==> src/rtl/bist_pkg.sv <==
// rtl/bist_pkg.sv - shared BIST session types and constants
package bist_pkg;

    typedef enum logic [1:0] {
        ST_IDLE,
        ST_INIT,
        ST_RUN,
        ST_DONE
    } bist_state_t;

    localparam int NUM_PATTERNS_DEFAULT = 16;

    // Expected MISR signature of a fault-free datapath, checked by the datapath top.
    localparam logic [31:0] GOLDEN_SIGNATURE = 32'h5A3C_96E1;

endpackage

==> src/rtl/bist_session_ctrl.sv <==
// rtl/bist_session_ctrl.sv - BIST session sequencer: datapath reset, pattern count, pass/fail capture
module bist_session_ctrl
    import bist_pkg::*;
#(
    parameter int NUM_PATTERNS = NUM_PATTERNS_DEFAULT,
    parameter int CNT_W        = 8
) (
    input  logic             clk,
    input  logic             reset,
    input  logic             start,
    input  logic             abort,
    input  logic             loop_en,
    input  logic             fault_detected,
    output logic             bist_rst,
    output logic             busy,
    output logic             done,
    output logic             pass,
    output logic             fail,
    output logic [CNT_W-1:0] fail_count
);

    generate
        if (NUM_PATTERNS < 1 || NUM_PATTERNS > 255 || (NUM_PATTERNS >> CNT_W) != 0) begin : g_bad_num_patterns
            $error("bist_session_ctrl: NUM_PATTERNS out of range for CNT_W");
        end
    endgenerate

    localparam logic [CNT_W-1:0] LAST_CNT = CNT_W'(NUM_PATTERNS);

    bist_state_t      state;
    bist_state_t      next_state;
    logic [CNT_W-1:0] cnt;
    logic             sample;

    always_comb begin
        next_state = state;
        sample     = 1'b0;
        case (state)
            ST_IDLE: if (start) next_state = ST_INIT;
            ST_INIT: next_state = ST_RUN;
            ST_RUN: begin
                if (cnt == LAST_CNT) begin
                    next_state = ST_DONE;
                    sample     = 1'b1;
                end
            end
            ST_DONE: if (start || loop_en) next_state = ST_INIT;
            default: next_state = ST_IDLE;
        endcase
        // Abort overrides every other request, including the sampling edge.
        if (abort) begin
            next_state = ST_IDLE;
            sample     = 1'b0;
        end
    end

    assign busy = (state == ST_INIT) || (state == ST_RUN);

    always_ff @(posedge clk or posedge reset) begin
        if (reset) begin
            state      <= ST_IDLE;
            cnt        <= '0;
            bist_rst   <= 1'b1;
            done       <= 1'b0;
            pass       <= 1'b0;
            fail       <= 1'b0;
            fail_count <= '0;
        end else begin
            state    <= next_state;
            bist_rst <= (next_state != ST_RUN);
            done     <= sample;
            cnt      <= (state == ST_RUN && next_state == ST_RUN) ? cnt + CNT_W'(1) : '0;
            if (sample) begin
                fail <= fault_detected;
                pass <= ~fault_detected;
                if (fault_detected && fail_count != '1) begin
                    fail_count <= fail_count + CNT_W'(1);
                end
            end else if (next_state == ST_INIT || (abort && busy)) begin
                // A result belongs to a completed session only; abort from DONE keeps it.
                pass <= 1'b0;
                fail <= 1'b0;
            end
        end
    end

endmodule

==> config.mk <==
export PLATFORM = ihp-sg13g2
export DESIGN_NAME = bist_session_ctrl
export DESIGN_NICKNAME = d
export VERILOG_FILES = /design/src/rtl/bist_pkg.sv /design/src/rtl/bist_session_ctrl.sv
export SDC_FILE = /design/constraint.sdc
export NUM_CORES = 1
export LEC_CHECK = 0
export ABC_CLOCK_PERIOD_IN_PS = 1700
export BUFFER_PORTS_ARGS = -buffer_cell sg13g2_buf_2
export CAP_MARGIN = 10
export CORE_AREA = 20 20 102 105
export CTS_CLUSTER_DIAMETER = 150
export DETAILED_ROUTE_END_ITERATION = 6
export DIE_AREA = 0 0 122 125
export PLACE_DENSITY = 0.54
export SLEW_MARGIN = 20
export SYNTH_ARGS = -nofsm -noshare
export SYNTH_HDL_FRONTEND = slang
export SYNTH_SLANG_ARGS = --single-unit
export TNS_END_PERCENT = 50
==> constraint.sdc <==
create_clock -name clk -period 1.7 [get_ports clk]
set_input_delay 0.085 -clock clk [delete_from_list [all_inputs] [get_ports clk]]
set_output_delay 0.085 -clock clk [all_outputs]
set_load 0.005 [all_outputs]
==> ihp-sg13g2_excerpts/config.mk <==
# Excerpt of ihp-sg13g2/config.mk
# The design's config.mk overrides what is set with ?=.
export DONT_USE_CELLS += \
sg13g2_lgcp_1 \
sg13g2_sighold \
sg13g2_slgcp_1 \
sg13g2_dfrbp_2
export IO_PLACER_V ?= Metal2
export IO_PLACER_H ?= Metal3
export MIN_ROUTING_LAYER    ?= Metal2
export MAX_ROUTING_LAYER    ?= Metal5
==> ihp-sg13g2_excerpts/tech.lef <==
# Excerpt of ihp-sg13g2/lef/sg13g2_tech.lef
LAYER Metal1
  TYPE ROUTING ;
  DIRECTION HORIZONTAL ;
  PITCH 0.42 ;
  WIDTH 0.16 ;
END Metal1
LAYER Metal2
  TYPE ROUTING ;
  DIRECTION VERTICAL ;
  PITCH 0.48 ;
  WIDTH 0.20 ;
END Metal2
LAYER Metal3
  TYPE ROUTING ;
  DIRECTION HORIZONTAL ;
  PITCH 0.42 ;
  WIDTH 0.20 ;
END Metal3
LAYER Metal4
  TYPE ROUTING ;
  DIRECTION VERTICAL ;
  PITCH 0.48 ;
  WIDTH 0.20 ;
END Metal4
LAYER Metal5
  TYPE ROUTING ;
  DIRECTION HORIZONTAL ;
  PITCH 0.42 ;
  WIDTH 0.20 ;
END Metal5
# Excerpt of ihp-sg13g2/lef/sg13g2_stdcell.lef
SITE CoreSite
  CLASS CORE ;
  SIZE 0.48 BY 3.78 ;
END CoreSite
==> ihp-sg13g2_excerpts/setRC.tcl <==
# Excerpt of ihp-sg13g2/setRC.tcl
# Resistance in kohm and capacitance in pF, per um of wire. Final timing uses extracted values instead.
set_layer_rc -layer Metal2 -resistance 2.53519E-03 -capacitance 1.69121E-04
set_layer_rc -layer Metal3 -resistance 1.54329E-03 -capacitance 1.82832E-04
set_layer_rc -layer Metal4 -resistance 6.31424E-04 -capacitance 1.66454E-04
set_layer_rc -layer Metal5 -resistance 6.84051E-04 -capacitance 8.57431E-05
set_wire_rc -signal -resistance 2.07259E-03 -capacitance 1.73072E-04
set_wire_rc -clock -resistance 2.48603E-03 -capacitance 1.44812E-04
==> ihp-sg13g2_excerpts/cells.lib <==
/* Parts of the Liberty data used for synthesis and timing (excerpt, values as in the source).
   Cells: for some kinds of gate, the type with the most instances after synthesis of the first run.
   Some cells of the worst setup path after layout of the first run are included. Some of that
   path's arcs have their delay table, in full. Other cells, attributes and tables are omitted. */
/* ihp-sg13g2/lib/sg13g2_stdcell_typ_1p20V_25C.lib */
library (sg13g2_stdcell_typ_1p20V_25C) {
  delay_model : table_lookup;
  capacitive_load_unit (1,pf);
  leakage_power_unit : "1pW";
  time_unit : "1ns";
  voltage_unit : "1V";
  nom_temperature : 25;
  nom_voltage : 1.2;
  operating_conditions (sg13g2_stdcell_typ_1p20V_25C) {
    process : 1;
    temperature : 25;
    voltage : 1.2;
  }
  lu_table_template (TIMING_DELAY_7x7ds1) {
    variable_1 : input_net_transition;
    variable_2 : total_output_net_capacitance;
  }
  cell (sg13g2_dfrbpq_1) {
    area : 48.9888;
    cell_leakage_power : 510.516;
    pin (Q) {
      direction : "output";
      function : "IQ";
      timing () {
        related_pin : "CLK";
        timing_sense : non_unate;
        timing_type : rising_edge;
        cell_fall (TIMING_DELAY_7x7ds1) {
          index_1 ("0.0186, 0.0966, 0.174, 0.3294, 0.6408, 1.263, 2.5074");
          index_2 ("0.001, 0.0234, 0.039, 0.0648, 0.108, 0.18, 0.3");
          values ( \
            "0.154285, 0.209118, 0.243731, 0.300859, 0.396453, 0.555453, 0.820278", \
            "0.191894, 0.246853, 0.281603, 0.338701, 0.434144, 0.593605, 0.857955", \
            "0.217177, 0.272107, 0.306819, 0.363899, 0.459339, 0.618299, 0.883161", \
            "0.253708, 0.308658, 0.343414, 0.400468, 0.495945, 0.654813, 0.919667", \
            "0.304544, 0.359502, 0.394272, 0.451322, 0.546755, 0.705678, 0.97054", \
            "0.373717, 0.428682, 0.463415, 0.520528, 0.615938, 0.774976, 1.03977", \
            "0.460282, 0.51517, 0.549932, 0.607023, 0.702482, 0.861511, 1.12629" \
          );
        }
      }
    }
    pin (CLK) {
      direction : "input";
      capacitance : 0.00276968;
      rise_capacitance : 0.00296935;
      fall_capacitance : 0.00253673;
    }
    pin (D) {
      direction : "input";
      capacitance : 0.00141962;
      rise_capacitance : 0.00140953;
      fall_capacitance : 0.00142972;
    }
    pin (RESET_B) {
      direction : "input";
      capacitance : 0.00508666;
      rise_capacitance : 0.00509659;
      fall_capacitance : 0.00507838;
    }
    ff (IQ,IQN) {
      clear : "RESET_B'";
      clocked_on : "CLK";
      next_state : "D";
    }
  }
  cell (sg13g2_inv_1) {
    area : 5.4432;
    cell_leakage_power : 63.0032;
    pin (Y) {
      direction : "output";
      function : "!(A)";
    }
    pin (A) {
      direction : "input";
      capacitance : 0.00286745;
      rise_capacitance : 0.0029192;
      fall_capacitance : 0.00281571;
    }
  }
  cell (sg13g2_nand2_1) {
    area : 7.2576;
    cell_leakage_power : 81.2456;
    pin (Y) {
      direction : "output";
      function : "!(A*B)";
    }
    pin (A) {
      direction : "input";
      capacitance : 0.00288593;
      rise_capacitance : 0.00292764;
      fall_capacitance : 0.00284422;
    }
    pin (B) {
      direction : "input";
      capacitance : 0.00297812;
      rise_capacitance : 0.00309603;
      fall_capacitance : 0.0028602;
    }
  }
  cell (sg13g2_nor2_1) {
    area : 7.2576;
    cell_leakage_power : 82.9235;
    pin (Y) {
      direction : "output";
      function : "!(A+B)";
    }
    pin (A) {
      direction : "input";
      capacitance : 0.00304068;
      rise_capacitance : 0.00301218;
      fall_capacitance : 0.00306918;
    }
    pin (B) {
      direction : "input";
      capacitance : 0.00291906;
      rise_capacitance : 0.00299277;
      fall_capacitance : 0.00284534;
    }
  }
  cell (sg13g2_nor4_2) {
    area : 21.7728;
    pin (Y) {
      direction : "output";
      function : "!(A+B+C+D)";
      timing () {
        related_pin : "B";
        timing_sense : negative_unate;
        timing_type : combinational;
        cell_rise (TIMING_DELAY_7x7ds1) {
          index_1 ("0.0186, 0.0966, 0.174, 0.3294, 0.6408, 1.263, 2.5074");
          index_2 ("0.001, 0.0468, 0.078, 0.1296, 0.216, 0.36, 0.6");
          values ( \
            "0.106402, 0.381209, 0.565723, 0.870422, 1.38039, 2.23012, 3.64633", \
            "0.131772, 0.407908, 0.592791, 0.898184, 1.40872, 2.25888, 3.6756", \
            "0.148284, 0.429142, 0.614416, 0.91995, 1.43094, 2.28123, 3.69725", \
            "0.171035, 0.469407, 0.655678, 0.961455, 1.47611, 2.32276, 3.73989", \
            "0.198486, 0.541047, 0.735455, 1.04524, 1.55715, 2.40812, 3.82583", \
            "0.229612, 0.652975, 0.869757, 1.19948, 1.724, 2.5772, 3.99471", \
            "0.283305, 0.82364, 1.08197, 1.45514, 2.02385, 2.90841, 4.33699" \
          );
        }
      }
    }
    pin (A) {
      direction : "input";
      capacitance : 0.00575888;
      rise_capacitance : 0.00569235;
      fall_capacitance : 0.0058254;
    }
    pin (B) {
      direction : "input";
      capacitance : 0.00571716;
      rise_capacitance : 0.00569981;
      fall_capacitance : 0.0057345;
    }
    pin (C) {
      direction : "input";
      capacitance : 0.00567206;
      rise_capacitance : 0.00570015;
      fall_capacitance : 0.00564397;
    }
    pin (D) {
      direction : "input";
      capacitance : 0.00553397;
      rise_capacitance : 0.00571868;
      fall_capacitance : 0.00534926;
    }
  }
  cell (sg13g2_xor2_1) {
    area : 14.5152;
    cell_leakage_power : 184.817;
    pin (X) {
      direction : "output";
      function : "(A^B)";
    }
    pin (A) {
      direction : "input";
      capacitance : 0.00574527;
      rise_capacitance : 0.00581365;
      fall_capacitance : 0.00567688;
    }
    pin (B) {
      direction : "input";
      capacitance : 0.00513561;
      rise_capacitance : 0.00521677;
      fall_capacitance : 0.00505445;
    }
  }
}
# ---- Cells and area after synthesis of the first run, for the excerpt's cell types
# cell_type count area_um2
set synth_cells_by_type {}
lappend synth_cells_by_type {dfrbpq_1 22 1077.8}
lappend synth_cells_by_type {nor2_1 15 108.9}
lappend synth_cells_by_type {inv_1 10 54.4}
lappend synth_cells_by_type {nand2_1 8 58.1}
lappend synth_cells_by_type {xor2_1 6 87.1}
lappend synth_cells_by_type {nor4_2 1 21.8}
lappend synth_cells_by_type {{types not in the excerpt (17)} 47 540.7}
lappend synth_cells_by_type {total 109 1948.7}

# ---- Slew, load and delay along the final worst setup path of the first run
# Loads are pin plus wire capacitance. Wire resistance can move a delay away from a plain table lookup.
dict set report layout_launch {
  path_type {register to register}
  launch_clock_arrival_ns 0.1932
}
# cell_type arc edge_in_out wire_delay_in_ns in_slew_ns fanout load_pF cell_delay_ns
set layout_arcs {}
lappend layout_arcs {dfrbpq_1 CLK->Q rise->fall 0.0000 0.0440 4 0.0221 0.2182}
lappend layout_arcs {nor4_2 B->Y fall->rise 0.0003 0.0755 1 0.0039 0.1422}
lappend layout_arcs {and4_2 D->X rise->rise 0.0000 0.0985 4 0.0205 0.2392}
lappend layout_arcs {nand3_1 B->Y rise->fall 0.0003 0.0741 4 0.0217 0.2022}
lappend layout_arcs {nor3_2 A->Y fall->rise 0.0002 0.2103 1 0.0069 0.1424}
lappend layout_arcs {xor2_1 B->X rise->rise 0.0001 0.0908 1 0.0021 0.1102}
dict set report layout_capture {
  t_arrival_ns 1.2484
  required_time_ns 1.7754
  slack_ns 0.5270
}

==> impl_results.rst, run 1 <==
.. list-table::
   :header-rows: 1

   * - Metric
     - Value
   * - Final setup violation count
     - 0
   * - Maximum number of pins on one net before global-route repair
     - 9
   * - Area enclosed by the die boundary
     - 0.0153 mm2
   * - Master cell of the clock root buffer
     - sg13g2_buf_4
   * - Number of I/O pins
     - 19
   * - H-tree levels
     - 2
   * - Most frequent cells in the layout
     - 22 x sg13g2_dfrbpq_1, 18 x sg13g2_buf_2, 15 x sg13g2_nor2_1
   * - Number of violations of the max-capacitance limit
     - 0
   * - First drt pass iteration count
     - 3
   * - Worst clock skew on the final layout
     - 0.00495 ns
   * - GRT Total Usage
     - 3.38%
   * - Fin crit share
     - 69.0%
   * - Reported leakage power
     - 273 nW
   * - Most common cell after layout, fill and taps aside
     - sg13g2_dfrbpq_1
   * - Clock sink count
     - 22
   * - Count of input and output buffers
     - 18
   * - RSZ-0062 raised after global routing
     - no
   * - Number of setup buffers added after CTS
     - 0
   * - Number of tapcells
     - 0
   * - Peak VDD IR
     - 0.00231 V
   * - Number of distinct library cells after synthesis
     - 23
   * - Total nets after synthesis
     - 115
   * - Post-cts sizing count
     - 0
   * - Core Region
     - 0.00648 mm2
   * - Outcome
     - finished, final reports clean
   * - Setup slack of the critical path after layout
     - 0.527 ns
   * - Final hold violation count
     - 0
   * - Per-instance average area after synthesis
     - 17.9 um2
   * - Critical Path Sink Type
     - register
   * - Crit Path Max Fanout
     - 4
   * - Number of antenna violations at the first check in global routing
     - 0
   * - Antenna Nets Post-Route
     - 0
   * - Cell Count Post-Placement
     - 129
   * - Overflow left after global routing
     - 0
   * - Floorplan row count
     - 21
   * - Worst-skew pair later-pin latency
     - 0.20 ns
   * - Die extent in y
     - 125 um
   * - Worst hold margin
     - 0.0832 ns
   * - Detailed placer's ending HPWL
     - 2450 um
   * - Type of the worst setup path
     - register to register
   * - Required time reported for the critical path endpoint
     - 1.78 ns
   * - Wire length of the first global-routing pass
     - 5500 um
   * - Pins over their slew limit
     - 0
   * - Total Neg Setup Slack
     - 0 ns
   * - Post-Synthesis Cells
     - 109
   * - Clock tree from TritonCTS
     - done
   * - Total clock buffers created by CTS
     - 5
   * - Clock input transition at the sequential cells of the worst setup and hold paths
     - 0.05 ns
   * - Class of the tightest hold or removal check
     - input port to register
   * - Fmax
     - 0.853 GHz
   * - CP arrival
     - 1.25 ns
   * - Wire length on Metal3
     - 1440 um
   * - Crit path launch type
     - register
   * - Residual DRC count
     - 0
   * - Final standard cell count with taps included and fillers excluded
     - 136
   * - Dpl ws
     - 0.532 ns
   * - N_diodes
     - 0
   * - DR vias
     - 822
   * - Length of routed Metal4 wiring
     - 12 um
   * - Final core utilization
     - 34.1%
   * - Post-DR wirelength/cell
     - 24.4 um
   * - Net count of the finished layout
     - 142
   * - Cell area after technology mapping
     - 0.00195 mm2
   * - Flip-flop and latch count after synthesis
     - 22
   * - Iteration-0 DRC count of the detailed router
     - 55
   * - Starting utilization of the core area
     - 30.1%
   * - Pins over their fanout limit
     - 0
   * - Sequential element share of the synthesized area
     - 55.3%
   * - Length of routed wiring on Metal2
     - 1870 um
   * - Worst-Margin Slew
     - 0.228 ns
   * - Number of buffers between clock root and the deepest sink
     - 2
   * - Hold buffers post-CTS
     - 0
   * - Global placer's final weighted congestion
     - 0.494
   * - Die span in x
     - 122 um
   * - Final min period
     - 1.17 ns
   * - Yosys synthesis warning count
     - 1
   * - Share of final-layout standard cells stronger than drive strength 1
     - 22.1%
   * - Number of vias per cell after detailed routing
     - 6.04
   * - Final wirelength
     - 3330 um
   * - Worst slew margin relative to its limit
     - 90.9%
   * - Vias in the first global route
     - 824
   * - Power density over the cells
     - 440 mW/mm2
   * - Synthesis-to-finish area growth
     - 13.4%
==> worst paths after layout <==
| path | start | endpoint | slack, ns | depth (start not counted) |
|---|---|---|---|---|
| max | cnt[2] | fail_count[5] | 0.53 | 5 |
| min in group asynchronous | reset | cnt[4] | 0.24 | 2 |
| min reg2reg | fail_count[7] | fail_count[7] | 0.32 | 2 |
| max reg2reg | cnt[2] | fail_count[5] | 0.53 | 5 |
| max in group asynchronous | reset | fail_count[2] | 1.16 | 3 |
| min | abort | state[1] | 0.08 | 2 |
==> state kept, by name (all words and copies together) (netlist names) <==
| register | flops |
|---|---|
| cnt | 8 |
| fail_count | 8 |
| state | 2 |
| bist_rst | 1 |
| done | 1 |
| fail | 1 |
| pass | 1 |
==> cell type report <==
cell class	count	area (um2)
Multi-Input combinational cell	76	806
Clock buffer	5	72.6
Clock inverter	2	10.9
Inverter	11	65.3
Fill cell	432	4270
Sequential cell	22	1080
Timing Repair Buffer	20	178
==> power by group <==
group	internal, mW	total (mW)	switching (mW)
Clock	0.112	0.235	0.122
Sequential	0.696	0.701	0.00454
Combinational	0.0147	0.0382	0.0234
Total	0.823	0.973	0.150
==> worst max-delay path: stages (launching register included) <==
cell and delay, ns:
sg13g2_dfrbpq_1 0.22, sg13g2_nor4_2 0.14, sg13g2_and4_2 0.24, sg13g2_nand3_1 0.20, sg13g2_nor3_2 0.14, sg13g2_xor2_1 0.11
==> per-layer routing <==
layer	GRT usage (%)	vias up	part of all wire (%)
Metal1	-	440	-
Metal2	8.78	374	56
Metal3	5.08	8	43
Metal4	0	0	0.36
Metal5	0	-	0
==> stage by stage <==
step / total power [mW] / cell area (um2)
global route: 1.01 / 2210
global placement: 0.748 / 2130
CTS: 0.982 / 2210
floorplan: 0.731 / 1950
finish: 0.973 / 2210
detailed placement: 0.749 / 2130
==> synthesized netlist by cell type <==
cell type	count	area, um2
sg13g2_dfrbpq_1	22	1080
sg13g2_nor2_1	15	109
sg13g2_a21oi_1	6	54.4
sg13g2_xnor2_1	3	43.5
sg13g2_xor2_1	6	87.1
sg13g2_and4_2	1	16.3
sg13g2_nor3_1	5	45.4
sg13g2_a21o_1	3	38.1
sg13g2_nand2b_1	2	18.1
sg13g2_o21ai_1	5	45.4
sg13g2_nor4_2	1	21.8
sg13g2_nand3_1	3	27.2
sg13g2_inv_4	1	10.9
sg13g2_mux2_1	4	72.6
sg13g2_nand4_1	4	43.5
sg13g2_and3_1	2	25.4
sg13g2_nand2_1	8	58.1
sg13g2_and2_1	3	27.2
sg13g2_nor3_2	2	32.7
sg13g2_inv_1	10	54.4
sg13g2_nand2b_2	1	14.5
sg13g2_nand2_2	1	10.9
sg13g2_and4_1	1	14.5
==> cell families after synthesis <==
group	share of synthesized area [%]
XOR/XNOR	6.70
AO/OA/AOI/OAI	7.08
AND/OR/NAND/NOR	23.8
multiplexers	3.72
buffers and inverters	3.35
flip-flops	55.3
(Power assumes the default switching activity.)
==> run 2: changes to the inputs <==
Settings changed: ABC_CLOCK_PERIOD_IN_PS 1700 to 1120.
Clock period 1.7 ns to 1.12 ns, I/O delays scaled along.
==> run 2 against run 1 <==
Flip-flop and latch count did not move. Sequential power is 51% higher. Core utilization is 1.5 points higher. Fmax up 10%. Clock power up 44%. Register-to-register slack worse by 0.47 ns. Die area unchanged. Total power grew 50%. Final cell count increased by 9.6%. Non-clock buffer count is 13 higher. Largest power group unchanged.
==> impl_results.rst, run 2 (synthesis gave the netlist of run 1 again) <==
.. list-table::
   :header-rows: 1

   * - Metric
     - Value
   * - Largest delay contributor family on the critical path
     - simple AND/OR/NAND/NOR gates (unchanged)
   * - Critical Path Sink Type
     - register (unchanged)
   * - Final setup violation count
     - 0 (unchanged)
   * - Final min period
     - 1.06 ns (was 1.17 ns)
   * - Clock sink count
     - 22 (unchanged)
   * - Pins over their slew limit
     - 0 (unchanged)
   * - Core Region
     - 0.00648 mm2 (unchanged)
   * - Clock input transition at the sequential cells of the worst setup and hold paths
     - 0.04 ns (was 0.05 ns)
   * - Critical-path cell list
     - nor4_2 > and4_2 > nand2_2 > inv_4 > nand4_1 > mux2_1 (was nor4_2 > and4_2 > nand3_1 > nor3_2 > xor2_1)
   * - Fin crit share
     - 94.8% (was 69.0%)
   * - Iteration-0 DRC count of the detailed router
     - 34 (was 55)
   * - Final core utilization
     - 35.6% (was 34.1%)
   * - Clock tree from TritonCTS
     - done (unchanged)
   * - DR vias
     - 831 (was 822)
   * - GRT Total Usage
     - 3.23% (was 3.38%)
   * - Floorplan row count
     - 21 (unchanged)
   * - Synthesis-to-finish area growth
     - 18.3% (was 13.4%)
   * - Antenna Nets Post-Route
     - 0 (unchanged)
   * - Highest cell delay on the worst timing path
     - 0.21 ns (was 0.24 ns)
   * - Reported leakage power
     - 267 nW (was 273 nW)
   * - Worst hold margin
     - 0.0521 ns (was 0.0832 ns)
   * - Residual DRC count
     - 0 (unchanged)
   * - H-tree levels
     - 2 (unchanged)
   * - Fmax
     - 0.942 GHz (was 0.853 GHz)
   * - Number of vias per cell after detailed routing
     - 5.58 (was 6.04)
   * - Final wirelength
     - 3190 um (was 3330 um)
   * - First drt pass iteration count
     - 4 (was 3)
   * - Regs by FF count
     - cnt: 8 flops, fail_count: 8 flops, state: 2 flops (unchanged)
   * - Number of I/O pins
     - 19 (unchanged)
   * - Number of buffers between clock root and the deepest sink
     - 2 (unchanged)
   * - Starting utilization of the core area
     - 30.1% (unchanged)
   * - Number of tapcells
     - 0 (unchanged)
   * - Type of the worst setup path
     - register to register (unchanged)
   * - Final Power
     - 1.46 mW (was 973 uW)
   * - Hold buffers post-CTS
     - 0 (unchanged)
   * - Overflow left after global routing
     - 0 (unchanged)
   * - Number of violations of the max-capacitance limit
     - 0 (unchanged)
   * - Standard cell with the maximum stage delay on the critical path
     - sg13g2_and4_2 (unchanged)
   * - Total clock buffers created by CTS
     - 5 (unchanged)
   * - Area enclosed by the die boundary
     - 0.0153 mm2 (unchanged)
   * - Pins over their fanout limit
     - 0 (unchanged)
   * - Global placer's final weighted congestion
     - 0.494 (about the same)
   * - Wire length of the first global-routing pass
     - 5260 um (was 5500 um)
   * - Most frequent cells in the layout
     - 21 x sg13g2_dfrbpq_1, 18 x sg13g2_buf_2, 15 x sg13g2_nor2_1, 15 x sg13g2_buf_1, 12 x sg13g2_inv_1 (was 22 x sg13g2_dfrbpq_1, 18 x sg13g2_buf_2, 15 x sg13g2_nor2_1)
   * - Share of final-layout standard cells stronger than drive strength 1
     - 20.8% (was 22.1%)
   * - Outcome
     - finished, final reports clean (unchanged)
   * - Worst-skew pair later-pin latency
     - 0.19 ns (was 0.20 ns)
   * - Post-DR wirelength/cell
     - 21.4 um (was 24.4 um)
   * - Worst slew margin relative to its limit
     - 91.2% (was 90.9%)
   * - CP arrival
     - 1.14 ns (was 1.25 ns)
   * - Crit path launch type
     - register (unchanged)
   * - Total Neg Setup Slack
     - 0 ns (unchanged)
   * - Final hold violation count
     - 0 (unchanged)
   * - Peak VDD IR
     - 0.00271 V (was 0.00231 V)
   * - Vias in the first global route
     - 872 (was 824)
   * - Maximum number of pins on one net before global-route repair
     - 9 (unchanged)
   * - N_diodes
     - 0 (unchanged)
   * - Required time reported for the critical path endpoint
     - 1.20 ns (was 1.78 ns)
   * - Crit Path Max Fanout
     - 7 (was 4)
   * - Detailed placer's ending HPWL
     - 2480 um (was 2450 um)
   * - Die extent in y
     - 125 um (unchanged)
   * - Final standard cell count with taps included and fillers excluded
     - 149 (was 136)
   * - Buffering stage count on the worst path with inverters included
     - 1 (was 0)
   * - Most common cell after layout, fill and taps aside
     - sg13g2_dfrbpq_1 (unchanged)
   * - Cell Count Post-Placement
     - 138 (was 129)
   * - Die span in x
     - 122 um (unchanged)
   * - Count of input and output buffers
     - 18 (unchanged)
   * - Power density over the cells
     - 634 mW/mm2 (was 440 mW/mm2)
   * - Net count of the finished layout
     - 155 (was 142)
   * - Worst clock skew on the final layout
     - 0.00221 ns (was 0.00495 ns)
   * - Number of antenna violations at the first check in global routing
     - 0 (unchanged)
   * - Master cell of the clock root buffer
     - sg13g2_buf_4 (unchanged)
   * - Worst-Margin Slew
     - 0.219 ns (was 0.228 ns)
   * - Class of the tightest hold or removal check
     - input port to register (unchanged)
==> run 2: cell types whose count changed in the layout (fill, tap and decap cells not counted), sizes merged <==
cell,change
buf,+13
==> run 2: cell type report <==
| type | instances | area [um2] |
|---|---|---|
| clock inverters | 2 | 10.9 |
| multi-input cells | 76 | 806 |
| fillers | 430 | 4170 |
| inverters | 11 | 65.3 |
| flip-flops and latches | 22 | 1080 |
| repair buffers | 33 | 272 |
| clock buffers | 5 | 72.6 |
==> run 2: final timing paths <==
check	start	cells past startpoint	endpoint	slack (ns)
setup / recovery	cnt[3]	6	fail_count[2]	0.06
hold / removal	abort	2	state[1]	0.05
setup reg to reg	cnt[3]	6	fail_count[2]	0.06
hold reg to reg	pass	1	pass	0.31
max in group asynchronous	reset	3	fail_count[5]	0.61
min in group asynchronous	reset	2	cnt[5]	0.22
==> run 2: metrics by stage <==
| stage | worst slack [ns] | instance area [um2] |
|---|---|---|
| floorplan | 0.0653 | 1950 |
| global placement | 0.0420 | 2190 |
| detailed placement | 0.0324 | 2190 |
| CTS | 0.0223 | 2280 |
| global route | -0.00664 | 2310 |
| finish | 0.0581 | 2310 |
==> run 2: routing by layer <==
metal	GRT usage (%)	vias up	routed length [um]
Metal1	-	465	-
Metal2	7.54	358	1840
Metal3	5.57	8	1330
Metal4	0	0	20
Metal5	0	-	0
==> run 2: repair_timing <==
item,CTS,global route
gates resized for setup,0,1
setup buffers,0,4
setup endpoints to repair,0,4
hold endpoints to repair,0,0
==> run 2: power by group <==
part	switching (mW)	internal (mW)	total [mW]
combinational	0.0373	0.0233	0.0606
sequential	0.00554	1.06	1.06
clock	0.169	0.170	0.339
total	0.212	1.25	1.46
==> run 3: changes to the inputs <==
Settings changed: MAX_ROUTING_LAYER set to Metal4, SLEW_MARGIN 20 to 15.
==> run 3 against run 2 <==
Total power is essentially flat. Via count rose by 0.36%. Sequential share of layout area is the same. Clock-buffer cell count unchanged. Global-route usage increased by 1.2 points. Setup slack got worse by 0.0010 ns. Final cell count is the same. Register-to-register slack barely moved. Cell area unchanged. Highest routed layer unchanged.
==> impl_results.rst, run 3 (synthesis gave the netlist of run 1 again) <==
.. list-table::
   :header-rows: 1

   * - Metric
     - Value
   * - Clock sink count
     - 22 (unchanged)
   * - DR vias
     - 834 (was 831)
   * - Number of antenna violations at the first check in global routing
     - 0 (unchanged)
   * - Final Power
     - 1.46 mW (about the same)
   * - Final setup violation count
     - 0 (unchanged)
   * - Regs by FF count
     - cnt: 8 flops, fail_count: 8 flops, state: 2 flops (unchanged)
   * - Critical Path Sink Type
     - register (unchanged)
   * - Setup slack of the critical path after layout
     - 0.0571 ns (was 0.0581 ns)
   * - Core Region
     - 0.00648 mm2 (unchanged)
   * - Die span in x
     - 122 um (unchanged)
   * - Most frequent cells in the layout
     - 21 x sg13g2_dfrbpq_1, 18 x sg13g2_buf_2, 15 x sg13g2_nor2_1, 15 x sg13g2_buf_1, 12 x sg13g2_inv_1 (unchanged)
   * - Clock tree from TritonCTS
     - done (unchanged)
   * - Wire length of the first global-routing pass
     - 5270 um (was 5260 um)
   * - Fmax
     - 0.941 GHz (was 0.942 GHz)
   * - Post-DR wirelength/cell
     - 21.4 um (about the same)
   * - Overflow left after global routing
     - 0 (unchanged)
   * - Worst-skew pair later-pin latency
     - 0.19 ns (about the same)
   * - Worst-Margin Slew
     - 0.218 ns (was 0.219 ns)
   * - Number of buffers between clock root and the deepest sink
     - 2 (unchanged)
   * - Peak VDD IR
     - 0.00270 V (was 0.00271 V)
   * - Crit path launch type
     - register (unchanged)
   * - Pins over their fanout limit
     - 0 (unchanged)
   * - Final min period
     - 1.06 ns (about the same)
   * - Synthesis-to-finish area growth
     - 18.3% (unchanged)
   * - Class of the tightest hold or removal check
     - input port to register (unchanged)
   * - Pins over their slew limit
     - 0 (unchanged)
   * - First drt pass iteration count
     - 4 (unchanged)
   * - Clock input transition at the sequential cells of the worst setup and hold paths
     - 0.04 ns (about the same)
   * - Power dissipated by switching net loads
     - 213 uW (was 212 uW)
   * - N_diodes
     - 0 (unchanged)
   * - Vias in the first global route
     - 881 (was 872)
   * - Number of I/O pins
     - 19 (unchanged)
   * - Worst clock skew on the final layout
     - 0.00183 ns (was 0.00221 ns)
   * - Final wirelength
     - 3190 um (about the same)
   * - Outcome
     - finished, final reports clean (unchanged)
   * - Count of input and output buffers
     - 18 (unchanged)
   * - GRT Total Usage
     - 4.44% (was 3.23%)
   * - Starting utilization of the core area
     - 30.1% (unchanged)
   * - Master cell of the clock root buffer
     - sg13g2_buf_4 (unchanged)
   * - Share of total power in the clock network
     - 23.3% (was 23.2%)
   * - CP arrival
     - 1.14 ns (about the same)
   * - Iteration-0 DRC count of the detailed router
     - 33 (was 34)
   * - Crit Path Max Fanout
     - 7 (unchanged)
   * - Portion of total power attributed to combinational logic
     - 4.1% (about the same)
   * - Detailed placer's ending HPWL
     - 2480 um (unchanged)
   * - Number of violations of the max-capacitance limit
     - 0 (unchanged)
   * - Total clock buffers created by CTS
     - 5 (unchanged)
   * - Total Neg Setup Slack
     - 0 ns (unchanged)
   * - Residual DRC count
     - 0 (unchanged)
   * - Required time reported for the critical path endpoint
     - 1.19 ns (was 1.20 ns)
   * - Net count of the finished layout
     - 155 (unchanged)
   * - H-tree levels
     - 2 (unchanged)
   * - Dpl ws
     - 0.0324 ns (unchanged)
   * - Worst hold margin
     - 0.0513 ns (was 0.0521 ns)
   * - Share of final-layout standard cells stronger than drive strength 1
     - 20.8% (unchanged)
   * - Antenna Nets Post-Route
     - 0 (unchanged)
   * - Fin crit share
     - 94.9% (was 94.8%)
   * - Maximum number of pins on one net before global-route repair
     - 9 (unchanged)
   * - Int Power
     - 1.25 mW (about the same)
   * - Number of tapcells
     - 0 (unchanged)
   * - Share of total power consumed by net switching
     - 14.6% (was 14.5%)
   * - Die extent in y
     - 125 um (unchanged)
   * - Floorplan row count
     - 21 (unchanged)
   * - Worst slew margin relative to its limit
     - 91.3% (was 91.2%)
   * - Reported leakage power
     - 267 nW (unchanged)
   * - Power density over the cells
     - 635 mW/mm2 (was 634 mW/mm2)
   * - Most common cell after layout, fill and taps aside
     - sg13g2_dfrbpq_1 (unchanged)
   * - Final hold violation count
     - 0 (unchanged)
   * - Global placer's final weighted congestion
     - 0.609 (was 0.494)
   * - Type of the worst setup path
     - register to register (unchanged)
   * - Proportion of power drawn by flip-flops and latches
     - 72.6% (was 72.7%)
   * - Number of vias per cell after detailed routing
     - 5.60 (was 5.58)
   * - Area enclosed by the die boundary
     - 0.0153 mm2 (unchanged)
   * - Hold buffers post-CTS
     - 0 (unchanged)
-- run 3: cell counts in the layout (fill, tap and decap cells not counted) --
Identical to the previous run, type by type.
-- run 3: through the flow --
stage	instance area (um2)	instances	util (%)
2_1_floorplan	1950	109	-
3_3_place_gp	2190	138	33.8
3_5_place_dp	2190	138	33.8
4_1_cts	2280	145	35.1
5_1_grt	2310	149	35.6
6_report	2310	149	35.6
-- run 3: final cells by class --
| class | count | area, um2 |
|---|---|---|
| inverter | 11 | 65.3 |
| fill | 430 | 4170 |
| multi-input combinational | 76 | 806 |
| clock buffer | 5 | 72.6 |
| sequential | 22 | 1080 |
| timing repair buffer | 33 | 272 |
| clock inverter | 2 | 10.9 |
-- run 3: layer usage --
metal   global-route usage [%]  routed length (um)  up-vias
Metal1                       -                   -      465
Metal3                    5.57                1360        9
Metal4                       0                  31        0
Metal5                       -                   0        -
Metal2                    7.47                1810      360
-- run 3: final timing paths --
kind | endpoint | cells past startpoint | start | slack, ns
min in group asynchronous | cnt[5] | 2 | reset | 0.22
max in group asynchronous | state[0] | 3 | reset | 0.61
setup / recovery | fail_count[2] | 6 | cnt[3] | 0.06
hold reg to reg | pass | 1 | pass | 0.31
hold / removal | state[1] | 2 | abort | 0.05
setup reg to reg | fail_count[2] | 6 | cnt[3] | 0.06
-- run 3: critical path, cell delays in order (launching register included) --
cell,delay (ns)
sg13g2_dfrbpq_2,0.19
sg13g2_nor4_2,0.13
sg13g2_and4_2,0.21
sg13g2_nand2_2,0.08
sg13g2_inv_4,0.05
sg13g2_nand4_1,0.13
sg13g2_mux2_1,0.15
-- run 3: repair_timing --
action | 4_1_cts | 5_1_grt
gates resized for setup | 0 | 1
setup buffers | 0 | 4
endpoints found under the setup margin | 0 | 4
-- run 3: power groups by stage --
stage	clock network [mW]	registers, mW	logic [mW]
finish	0.341	1.06	0.0604
global route	0.379	1.06	0.0689
CTS	0.351	1.06	0.0616
detailed placement	0	1.08	0.0612
global placement	0	1.08	0.0610
floorplan	0	1.08	0.0338
